==> src/rtl/fsm_overlapping_pkg.sv <==
// Shared helpers for the overlapping serial pattern detector: state-width
// computation and the elaboration-time KMP transition function.
package fsm_overlapping_pkg;

  localparam int unsigned DefSeqLen = 4;
  localparam logic [15:0] DefSeq    = 16'h000B;

  // Ceiling log2; callers pass v >= 2 so the result is at least 1.
  function automatic int unsigned clog2(input int unsigned v);
    int unsigned r;
    int unsigned p;
    r = 0;
    p = 1;
    while (p < v) begin
      p = p * 2;
      r = r + 1;
    end
    return r;
  endfunction

  // Next matched-prefix length from prefix length k on input bit b.
  // The received string is SEQ's first k bits followed by b; the result is the
  // longest j such that its last j bits equal SEQ's first j bits. A direct
  // extension (k < seq_len, b matching) falls out as j = k + 1.
  function automatic int unsigned next_state(input int unsigned k, input logic b,
                                             input logic [15:0] seq,
                                             input int unsigned seq_len);
    logic [16:0] s;
    int unsigned jmax;
    int unsigned result;
    logic        ok;
    s = '0;
    for (int unsigned i = 0; i < k; i++) begin
      s[i] = seq[seq_len - 1 - i];
    end
    s[k] = b;
    jmax = (k + 1 > seq_len) ? seq_len : k + 1;
    result = 0;
    // Ascending search: the last hit is the longest border.
    for (int unsigned j = 1; j <= jmax; j++) begin
      ok = 1'b1;
      for (int unsigned t = 0; t < j; t++) begin
        if (s[k + 1 - j + t] != seq[seq_len - 1 - t]) ok = 1'b0;
      end
      if (ok) result = j;
    end
    return result;
  endfunction

endpackage

==> src/rtl/fsm_overlapping.sv <==
// Overlapping serial pattern detector (Moore). State is the matched-prefix
// length; dout is decoded from the state register so it is glitch-free and
// high for one cycle per completed match.
module fsm_overlapping
  import fsm_overlapping_pkg::*;
#(
  parameter int unsigned            SEQ_LEN = DefSeqLen,
  parameter logic [SEQ_LEN-1:0]     SEQ     = DefSeq[SEQ_LEN-1:0]
) (
  input  logic clk,
  input  logic rst,
  input  logic din,
  output logic dout
);

  localparam int unsigned SW       = clog2(SEQ_LEN + 1);
  localparam int unsigned NumSlots = 1 << SW;
  localparam logic [15:0] SeqExt   = 16'(SEQ);

  logic [SW-1:0] state_q;
  logic [SW-1:0] state_d;

  // Constant transition tables; unreachable encodings fall back to S0.
  logic [SW-1:0] tbl0 [NumSlots];
  logic [SW-1:0] tbl1 [NumSlots];

  for (genvar k = 0; k < NumSlots; k++) begin : g_tbl
    if (k <= SEQ_LEN) begin : g_live
      assign tbl0[k] = SW'(next_state(k, 1'b0, SeqExt, SEQ_LEN));
      assign tbl1[k] = SW'(next_state(k, 1'b1, SeqExt, SEQ_LEN));
    end else begin : g_pad
      assign tbl0[k] = '0;
      assign tbl1[k] = '0;
    end
  end

  // State register with asynchronous clear to S0.
  always_ff @(posedge clk or negedge rst) begin
    if (!rst) begin
      state_q <= '0;
    end else begin
      state_q <= state_d;
    end
  end

  // Next-state lookup: one bit consumed per edge.
  always_comb begin
    state_d = din ? tbl1[state_q] : tbl0[state_q];
  end

  assign dout = (state_q == SW'(SEQ_LEN));

endmodule

==> config.mk <==
export PLATFORM = asap7
export DESIGN_NAME = fsm_overlapping
export DESIGN_NICKNAME = d
export VERILOG_FILES = /design/src/rtl/fsm_overlapping_pkg.sv /design/src/rtl/fsm_overlapping.sv
export SDC_FILE = /design/constraint.sdc
export NUM_CORES = 1
export LEC_CHECK = 0
export BUFFER_PORTS_ARGS = -buffer_cell BUFx2_ASAP7_75t_R
export CAP_MARGIN = 20
export CORE_AREA = 2.5 2.5 6.6 6.8
export CORNER = TC
export CTS_CLUSTER_DIAMETER = 5
export DETAILED_ROUTE_END_ITERATION = 7
export DIE_AREA = 0 0 9.1 9.3
export PLACE_DENSITY = 0.3
export SLEW_MARGIN = 20
export SYNTH_ARGS = -nofsm -noshare
export SYNTH_HDL_FRONTEND = slang
export SYNTH_SLANG_ARGS = --single-unit
==> constraint.sdc <==
# times in ps, capacitances in fF
create_clock -name clk -period 204 [get_ports clk]
set_input_delay 10.2 -clock clk [delete_from_list [all_inputs] [get_ports clk]]
set_output_delay 10.2 -clock clk [all_outputs]
set_load 5 [all_outputs]
-- Word-level counts from Yosys, hierarchy flattened
Memories as Yosys holds them, arrays and structs flattened.
Index checks and enable logic that the tools add are counted.
- multiplexer cells: 5
- magnitude comparators: 1
- equal/unequal tests: 1
- bitwise logic cells: 1
- operator list (kind ; count):
    3-bit two-way mux ; 5
    4-bit greater-or-equal comparator (second input constant) ; 1
    3-bit NOT with 4-bit output ; 1
    3-bit equality test (second input constant) ; 1
- word-level logic and storage cells: 11
- output and inout bits: 1
- flip-flop bits (word level): 3
- bits in read-only memories: 48
- memories: 2
- input port bits: 3
- memories (name ; words ; width ; rd ports ; clocked after Yosys merged registers in ; wr ports ; line ; text):
    (no name shown) ; 8 ; 3 ; 1 ; 0 ; 0 ; fsm_overlapping.sv:48 ; state_d = din ? tbl1[state_q] : tbl0[state_q];
    (no name shown) ; 8 ; 3 ; 1 ; 0 ; 0 ; fsm_overlapping.sv:48 ;

-- Longest topological paths before layout
Gate-level depths: netlist (run 1).
- depth in word-level cells: 5
- gate-level depth with buffers: 3
- mapped depth without buffers: 3

-- Least setup slack after synthesis (run 1)
Ideal clock, no wire load.
- path type: register -> register
- start: reg state_q[2]
- end: reg state_q[1]
- data arrival time: 131.0 ps
- stages on the path, launching flop included: 4
- clock period less this slack: 149.5 ps
- library setup time: 18.5 ps
- path slack: 54.5 ps
- path buffers: 0
- required time: 185.5 ps
- cell sequence: DFFASRHQNx1 > INVx2 > AND4x1 > OR3x2
- longest elaborated chain between the ends: 5
- elaborated cells between the ends (all ways): 8
- classes of those cells: mux (5); bitwise (1); memory (2)
- ends and longest elaborated chain (what ; line ; text):
    from (decl) ; fsm_overlapping.sv:20 ; logic [SW-1:0] state_q;
    from (signal assigned) ; fsm_overlapping.sv:42 ; state_q <= state_d;
    3-bit NOT with 4-bit output (implied by the code) (*) ; fsm_overlapping.sv:48 ;
    memory 8 x 3 bit ; n/a ;
    3-bit two-way mux (implied by the code) (2 in series) ; fsm_overlapping.sv:48 ;
    3-bit two-way mux (*) ; fsm_overlapping.sv:48 ;
    net state_d[1] ; fsm_overlapping.sv:21 ; logic [SW-1:0] state_d;
Mark *: on every way through the listed nets, which the timed path passes. The rest lies on a longest branch. The select of a mux whose other input is x is not followed.

-- Worst setup path in the final report (run 1)
- start: reg state_q[2]
- end: out dout
- longest elaborated chain between the ends: 1
- ends and longest elaborated chain (what ; line ; text):
    3-bit equality test ; fsm_overlapping.sv:51 ; assign dout = (state_q == SW'(SEQ_LEN));
    to (decl) ; fsm_overlapping.sv:13 ; output logic dout
No other way between the ends.

==> metrics.txt, run 1 <==
f_max=5.27 GHz; n_diodes=0; Area contributors post-synth=DFFASRHQNx1 (51%), AND4x1 (9.2%), AND3x1 (7.9%); outcome=completed; Setup crit end kind=output port; crit path launch type=flop; CP max FO=5; Synth-to-Final Area Change=79.6%; Final setup viols=0; RePlAce Congestion=0.432; vias in the first global route=169; Final Routed Wirelength=43 microns; logic gate share of total power=0.152; post-CTS setup buffer count=0; DP HPWL=36.6 microns; largest registers=state_q: 3 flops; Clock Sink Count=3; Distinct cells, synth=10; Placed Area=3.40 sq um; sequential element share of the synthesized area=0.513; HP Class=in2async; Slew @ Worst Pin=53.4 ps; Critical Path AT=179 ps; unrepaired setup endpoints after global routing=no; Crit Path Category=reg2out; Post-Syn Instances=16; Max Root-Sink Buffers=2; cell area after layout=3.98 sq um; Rows=15; Clock Skew=2.03 ps; RR Startpoint=state_q[2]; Post-Synthesis Cell Area=2.22 sq um; cts bufs inserted=3; Overflow after GRT=0; area share of the largest cell type after synthesis=0.513; core area=16.4 sq um; Layout Nets=33; Tmin final=190 ps; Sw Ratio=0.280; TritonCTS clock tree=done; FF-to-FF End=state_q[1]; Hold Vio Cnt, Final=0; P_int=0.0387 mW; share of cells above drive strength 1=0.586; Total Power=0.0538 mW; Clock power frac=0.540; Setup crit start=state_q[2]; reg-to-reg slack, setup=50 ps; Yosys Warn Count=1; dominant cell type by area after synthesis=DFFASRHQNx1; flops & latches, synth=3; initial core utilization=0.135; clock-pin slew on the worst setup and hold paths=11 ps; P_leak=2.32 nW; routed len/inst=0.729 microns; Rel. slew slack=0.833; Most flops, register=state_q; Iter 0 DRT Violations=1; VDD IR max=2.34 mV; final worst-path cycle share=0.930; first-pass GRT wire length=66 microns; largest net degree at the start of global routing=6; Register-to-Register Path Depth=3; gr usage total=0.00790; setup TNS=0 ps; drt drc=0; Vias per Instance=3.02; vias=178; # IOs=4; syn_area_per_cell=0.139 sq um; Psw=0.0150 mW; Final Max Tran Viols=0; max-cap violation count=0; die outline area=84.6 sq um; Port Buf Inserts=3; DR pass1 iterations=2; number of flip-flops in the largest register=3; sequential share of power=0.308; PwrDens=13500 nW/um^2; htree depth=1; cts repair resizes=0; root buffer cell=BUFx2; CP endpoint=dout; Worst-Skew Late Latency=35 ps; Die H=9.30 microns; Die Wd=9.10 microns; Post-DRT Antenna Nets=0; worst path required time=194 ps
## repair_timing
action	in CTS	in global routing
endpoints found under the hold margin	4	0
setup endpoints to repair	0	0
hold buffers	4	0
## worst min path at each step
| stage | from | endpoint | cells past startpoint |
|---|---|---|---|
| final | rst | state_q[1] | 4 |
| after global routing | rst | state_q[1] | 4 |
| after CTS | rst | state_q[1] | 4 |
| after detailed placement | rst | state_q[1] | 1 |
| after global placement | rst | state_q[0] | 1 |
| after floorplan | rst | state_q[0] | 0 |
## cell families (layout without fill, tap and decap cells)
group                    after synthesis  after routing  share of synthesized area
other                                  1              3                     0.0197
AND/OR/NAND/NOR                        7              7                      0.309
buffers and inverters                  4             15                     0.0921
flip-flops                             3              3                      0.513
adder cells (fa/ha/maj)                1              1                     0.0658
## placed cells by master, fill, tap and decap left out
master and n:
OR3x2 1, AND3x1 2, MAJx3 1, TIEHIx1 3, AND4x1 2, AND4x2 1, BUFx2 11, AND2x2 1
INVx2 2, DFFASRHQNx1 3, INVx1 2
## stage by stage
step / setup WS [ps] / util / hold WS (ps) / instances
after CTS: 12.5 / 0.243 / 11.8 / 59
after global routing: 7.56 / 0.243 / 11.5 / 59
after global placement: 50.1 / 0.207 / 4.27 / 51
after detailed placement: 49.2 / 0.207 / 4.43 / 51
final: 14.4 / 0.243 / 12.0 / 59
after floorplan: 54.5 / - / -11.0 / 18
## layout make-up
class	count	area, sq um
Fill cell	95	12.4
Sequential cell	3	1.14
Tap cell	30	0.875
Multi-Input combinational cell	8	0.831
Timing Repair Buffer	7	0.510
Clock buffer	4	0.292
Inverter	4	0.204
Tie cell	3	0.131
## metal layers
metal,wire length [microns],global-route usage,part of all wire
M2,13,0.00979,0.30
M5,10,0.0167,0.23
M4,2,0.00447,0.047
M3,17,0.0100,0.40
M7,0,0,0
M6,0,0,0
## power groups by stage
stage / registers, mW / logic [mW] / clock network [mW]
final: 0.0166 / 0.00820 / 0.0290
after global routing: 0.0167 / 0.00862 / 0.0312
after CTS: 0.0166 / 0.00827 / 0.0295
after detailed placement: 0.0169 / 0.00698 / 0
after global placement: 0.0169 / 0.00703 / 0
after floorplan: 0.0165 / 0.00543 / 0
## cells in the mapped netlist
cell type / count
TIEHIx1: 1
AND2x2: 1
INVx2: 2
AND3x1: 2
AND4x2: 1
INVx1: 2
AND4x1: 2
MAJx3: 1
DFFASRHQNx1: 3
OR3x2: 1
## worst max-delay path, cell delays in order (launching register included)
cell and delay [ps]:
DFFASRHQNx1 76, INVx2 15, AND3x1 25, BUFx2 28
No activity file was read; power rests on OpenSTA's default activity.
==> run 2, diff against run 1 <==
--- a/config.mk
+++ b/config.mk
@@ -13,6 +13,7 @@
 export DETAILED_ROUTE_END_ITERATION = 7
 export DIE_AREA = 0 0 9.1 9.3
 export PLACE_DENSITY = 0.3
+export SETUP_SLACK_MARGIN = 40.0
 export SLEW_MARGIN = 20
 export SYNTH_ARGS = -nofsm -noshare
 export SYNTH_HDL_FRONTEND = slang
==> metrics.txt, run 2 (synthesis results as in run 1) <==
number of flip-flops in the largest register=3 (unchanged); CP top delay family=flip-flops (unchanged); # IOs=4 (unchanged); Max Root-Sink Buffers=2 (unchanged); Critical Path AT=160 ps (was 179 ps); drt drc=0 (unchanged); n_diodes=0 (unchanged); Synth-to-Final Area Change=88.2% (was 79.6%); PwrDens=13200 nW/um^2 (was 13500 nW/um^2); most common cell after layout, fill and taps aside=BUFx2 (unchanged); CP max FO=2 (was 5); RePlAce Congestion=0.432 (unchanged); Final Routed Wirelength=47 microns (was 43 microns); CP Cell Sequence=INVx2 -> AND3x1 -> BUFx3 (was INVx2 -> AND3x1 -> BUFx2); Die Wd=9.10 microns (unchanged); Final Max Tran Viols=0 (unchanged); Final setup viols=0 (unchanged); P_leak=2.67 nW (was 2.32 nW); Hold Vio Cnt, Final=0 (unchanged); core area=16.4 sq um (unchanged); max-cap violation count=0 (unchanged); largest registers=state_q: 3 flops (unchanged); Die H=9.30 microns (unchanged); Port Buf Inserts=3 (unchanged); gr usage total=0.00832 (was 0.00790); Iter 0 DRT Violations=1 (unchanged); Clock Skew=2.10 ps (was 2.03 ps); Rel. slew slack=0.872 (was 0.833); share of cells above drive strength 1=0.613 (was 0.586); Most flops, register=state_q (unchanged); htree depth=1 (unchanged); most frequent cells in the layout=BUFx2 (10), BUFx3 (3), DFFASRHQNx1 (3), TIEHIx1 (3) (was BUFx2 (11), DFFASRHQNx1 (3), TIEHIx1 (3)); Worst-Skew Late Latency=35 ps (about the same); Total Power=0.0551 mW (was 0.0538 mW); Layout Nets=35 (was 33); Clock Sink Count=3 (unchanged); Tmin final=171 ps (was 190 ps); slowest cell on the critical path=DFFASRHQNx1 (unchanged); largest net degree at the start of global routing=5 (was 6); clock-pin slew on the worst setup and hold paths=11 ps (about the same); CP max stage delay=64 ps (was 76 ps); final worst-path cycle share=0.837 (was 0.930); setup TNS=0 ps (unchanged); TritonCTS clock tree=done (unchanged); DP HPWL=36.6 microns (unchanged); vias in the first global route=185 (was 169); Overflow after GRT=0 (unchanged); CP Buf/Inv Count=2 (unchanged); root buffer cell=BUFx2 (unchanged); Post-DRT Antenna Nets=0 (unchanged); Crit Path Category=reg2out (unchanged); worst path required time=194 ps (about the same); f_max=5.86 GHz (was 5.27 GHz); Rows=15 (unchanged); crit path launch type=flop (unchanged); outcome=completed (unchanged); first-pass GRT wire length=69 microns (was 66 microns); unrepaired setup endpoints after global routing=yes (was no); VDD IR max=1.84 mV (was 2.34 mV); vias=189 (was 178); cts bufs inserted=3 (unchanged); DR pass1 iterations=2 (unchanged); Vias per Instance=3.10 (was 3.02); Setup crit end kind=output port (unchanged); initial core utilization=0.135 (unchanged); HP Class=in2async (unchanged); die outline area=84.6 sq um (unchanged); routed len/inst=0.770 microns (was 0.729 microns); Slew @ Worst Pin=40.8 ps (was 53.4 ps)
## run 2: path summary, 6_finish.rpt
kind,start,endpoint,slack [ps],cells after the start
worst max register to register,state_q[2],state_q[0],50,3
worst min register to register,state_q[1],state_q[2],80,2
max in group asynchronous,rst,state_q[0],175,4
worst max-delay path,state_q[2],dout,33,3
worst min-delay path,rst,state_q[1],12,4
min in group clk,din,state_q[2],16,3
## run 2: per-stage QoR
stage,cells,cell area [sq um],util,hold slack (ps),setup WS (ps)
global route,61,4.17,0.254,11.6,27.8
global placement,51,3.40,0.207,4.27,50.1
CTS,61,4.17,0.254,11.8,31.4
floorplan,18,2.30,-,-11.0,54.5
detailed placement,51,3.40,0.207,4.43,49.2
finish,61,4.17,0.254,12.0,33.3
## run 2: repair_timing
item                                   4_1_cts  5_1_grt
setup endpoints to repair                    1        1
endpoints found under the hold margin        4        0
setup buffers                                2        0
hold buffers                                 4        0
resized for setup                            1        0
## run 2: final cells by class
type	count	area (sq um)
Fill cell	93	12.2
Sequential cell	3	1.14
Tap cell	30	0.875
Multi-Input combinational cell	8	0.831
Timing Repair Buffer	9	0.700
Clock buffer	4	0.292
Inverter	4	0.204
Tie cell	3	0.131
## run 2: routing by layer
metal,routed length [microns],track usage
M7,0,0
M6,0,0
M5,10,0.0182
M4,1,0.00347
M3,20,0.0114
M2,14,0.00979
## run 2: where the power goes
group          internal (mW)  switching (mW)
registers             0.0143         0.00141
logic                0.00587         0.00450
clock network         0.0195         0.00948
## run 2: worst reg2reg max path: stages (launching register included)
cell and delay (ps):
DFFASRHQNx1 62, BUFx3 26, MAJx3 28, AND2x2 19
==> run 3, diff against run 2 <==
--- a/config.mk
+++ b/config.mk
@@ -5,6 +5,7 @@
 export SDC_FILE = /design/constraint.sdc
 export NUM_CORES = 1
 export LEC_CHECK = 0
+export ABC_AREA = 1
 export BUFFER_PORTS_ARGS = -buffer_cell BUFx2_ASAP7_75t_R
 export CAP_MARGIN = 20
 export CORE_AREA = 2.5 2.5 6.6 6.8
@@ -12,7 +13,7 @@
 export CTS_CLUSTER_DIAMETER = 5
 export DETAILED_ROUTE_END_ITERATION = 7
 export DIE_AREA = 0 0 9.1 9.3
-export PLACE_DENSITY = 0.3
+export PLACE_DENSITY = 0.33
 export SETUP_SLACK_MARGIN = 40.0
 export SLEW_MARGIN = 20
 export SYNTH_ARGS = -nofsm -noshare
==> constraint.sdc (replaced) <==
# times in ps, capacitances in fF
create_clock -name clk -period 150 [get_ports clk]
set_input_delay 7.5 -clock clk [delete_from_list [all_inputs] [get_ports clk]]
set_output_delay 7.5 -clock clk [all_outputs]
set_load 5 [all_outputs]
==> metrics.txt, run 3 <==
outcome=complete, but fails checks (was completed); Crit Path Category=reg2out (unchanged); root buffer cell=BUFx2 (unchanged); reg-to-reg slack, setup=-9 ps (was 50 ps); initial core utilization=0.164 (was 0.135); CP max FO=2 (unchanged); Final Max Tran Viols=0 (unchanged); largest net degree at the start of global routing=5 (unchanged); P_leak=3.43 nW (was 2.67 nW); vias=210 (was 189); Overflow after GRT=0 (unchanged); DP HPWL=39.5 microns (was 36.6 microns); M4 WL=6 microns (was 1 microns); Clock Skew=1.09 ps (was 2.10 ps); Tmin final=165 ps; drt drc=0 (unchanged); Distinct cells, synth=12 (was 10); DR pass1 iterations=2 (unchanged); Post-DRT Antenna Nets=0 (unchanged); VDD IR max=2.20 mV (was 1.84 mV); most common cell after layout, fill and taps aside=BUFx2 (unchanged); Rel. slew slack=0.911 (was 0.872); CP max stage delay=57 ps (was 64 ps); CP Buf/Inv Count=2 (unchanged); largest registers=state_q: 3 flops (unchanged); PwrDens=16900 nW/um^2 (was 13200 nW/um^2); CP endpoint=dout (unchanged); flops & latches, synth=3 (unchanged); worst setup margin=-15.4 ps (was 33.3 ps); max-cap violation count=0 (unchanged); syn_area_per_cell=0.149 sq um (was 0.139 sq um); RR Startpoint=state_q[0] (was state_q[2]); Vias per Instance=3.18 (was 3.10); area share of the largest cell type after synthesis=0.424 (was 0.513); Iter 0 DRT Violations=1 (unchanged); Post-Synthesis Cell Area=2.68 sq um (was 2.22 sq um); dominant cell type by area after synthesis=DFFASRHQNx1 (unchanged); htree depth=1 (unchanged); Yosys Warn Count=1 (unchanged); share of cells above drive strength 1=0.583 (was 0.613); HP Class=in2async (unchanged); core area=16.4 sq um (unchanged); die outline area=84.6 sq um (unchanged); first-pass GRT wire length=85 microns (was 69 microns); TritonCTS clock tree=done (unchanged); Max Root-Sink Buffers=2 (unchanged); gr usage total=0.00898 (was 0.00832); most frequent cells in the layout=BUFx2 (10), BUFx3 (5), INVx1 (3), DFFASRHQNx1 (3), TIEHIx1 (3) (was BUFx2 (10), BUFx3 (3), DFFASRHQNx1 (3), TIEHIx1 (3)); wl on M2=15 microns (was 14 microns); number of flip-flops in the largest register=3 (unchanged); Setup crit end kind=output port (unchanged); Async S/R FF share, synth=1.00 (unchanged); failing checks=negative setup slack; Post-Syn Instances=18 (was 16); final worst-path cycle share=1.10; Critical Path AT=158 ps (was 160 ps); Synth top cells by count=DFFASRHQNx1 (3), INVx1 (3), AOI21x1 (2), OAI21x1 (2) (was DFFASRHQNx1 (3), AND3x1 (2), AND4x1 (2), INVx1 (2), INVx2 (2)); commonest register cell after synthesis=DFFASRHQNx1 (unchanged); cts bufs inserted=3 (unchanged); RePlAce Congestion=0.434 (was 0.432); Total Power=0.0839 mW (was 0.0551 mW); Hold Vio Cnt, Final=0 (unchanged); unrepaired setup endpoints after global routing=yes (unchanged); critical path depth=3 (unchanged); Cells after DPL=55 (was 51); Finished Layout Cells=66 (was 61); routed len/inst=0.727 microns (was 0.770 microns); crit path launch type=flop (unchanged); Final setup viols=3 (was 0); vias in the first global route=218 (was 185); f_max=6.05 GHz; Port Buf Inserts=3 (unchanged); worst path required time=143 ps (was 194 ps); Die Wd=9.10 microns (unchanged); Clock Sink Count=3 (unchanged); Register-to-Register Path Depth=5 (was 3); Final Routed Wirelength=48 microns (was 47 microns); Most flops, register=state_q (unchanged); n_diodes=0 (unchanged); Area contributors post-synth=DFFASRHQNx1 (42%), AOI21x1 (8.7%), OAI21x1 (8.7%) (was DFFASRHQNx1 (51%), AND4x1 (9.2%), AND3x1 (7.9%)); Layout Nets=40 (was 35); Worst-Skew Late Latency=34 ps (was 35 ps); slowest cell on the critical path=DFFASRHQNx1 (unchanged); sequential element share of the synthesized area=0.424 (was 0.513); Slew @ Worst Pin=28.3 ps (was 40.8 ps); FF-to-FF End=state_q[1] (was state_q[0]); CP Cell Sequence=BUFx6f -> AND3x1 -> BUFx3 (was INVx2 -> AND3x1 -> BUFx3); # IOs=4 (unchanged); Synth-to-Final Area Change=84.8% (was 88.2%); pre-CTS setup slack=-0.384 ps (was 49.2 ps); clock-pin slew on the worst setup and hold paths=9 ps (was 11 ps); Rows=15 (unchanged); Setup crit start=state_q[0] (was state_q[2]); CP top delay family=flip-flops (unchanged); Die H=9.30 microns (unchanged); M3 routed WL=24 microns (was 20 microns)
run 3: final cells by class:
| type | count | area, sq um |
|---|---|---|
| Sequential cell | 3 | 1.14 |
| Tie cell | 3 | 0.131 |
| Clock buffer | 4 | 0.292 |
| Fill cell | 94 | 11.4 |
| Multi-Input combinational cell | 10 | 1.28 |
| Tap cell | 30 | 0.875 |
| Inverter | 4 | 0.219 |
| Timing Repair Buffer | 12 | 1.02 |
run 3: cell families (layout without fill, tap and decap cells):
family                 after synthesis  count (layout)  share of synthesized area
flip-flops                           3               3                      0.424
other                                1               3                     0.0163
AND/OR/NAND/NOR                      6               6                      0.304
AO/OA/AOI/OAI                        4               4                      0.174
buffers and inverters                4              20                     0.0815
run 3: timing repair:
item	CTS	global route
gates resized for setup	1	0
endpoints found under the hold margin	4	0
hold buffers	4	0
setup buffers	3	0
setup endpoints to repair	4	4
run 3: power by group:
| group | internal [mW] | switching (mW) |
|---|---|---|
| sequential | 0.0197 | 0.00122 |
| clock | 0.0265 | 0.0118 |
| combinational | 0.0123 | 0.0124 |
run 3: worst min-delay path by stage:
stage	slack [ps]	depth (start not counted)	from	to
after floorplan	-14	0	rst	state_q[0]
after global placement	1	1	rst	state_q[0]
after detailed placement	1	1	rst	state_q[0]
after CTS	10	4	rst	state_q[1]
after global routing	10	4	rst	state_q[0]
final	10	4	rst	state_q[0]
run 3: metrics by stage:
| stage | TNS [ps] | util | cell area (sq um) | hold WS [ps] |
|---|---|---|---|---|
| 2_1_floorplan | 0 | - | 2.77 | -13.7 |
| 3_3_place_gp | 0 | 0.250 | 4.10 | 1.10 |
| 3_5_place_dp | -0.554 | 0.250 | 4.10 | 1.25 |
| 4_1_cts | -34.5 | 0.302 | 4.96 | 10.5 |
| 5_1_grt | -49.6 | 0.302 | 4.96 | 9.92 |
| 6_report | -33.8 | 0.302 | 4.96 | 10.4 |
run 3: tightest hold or removal path, cell delays in order:
cell   delay (ps)
BUFx2          13
BUFx2          15
BUFx2          15
BUFx2          19
run 3: metal layers:
| metal | up-vias | track usage | part of all wire |
|---|---|---|---|
| M7 | - | 0 | 0 |
| M6 | 0 | 0 | 0 |
| M5 | 0 | 0.00574 | 0.042 |
| M4 | 4 | 0.0109 | 0.13 |
| M3 | 10 | 0.0154 | 0.50 |
| M2 | 109 | 0.0132 | 0.31 |
| M1 | 87 | - | - |
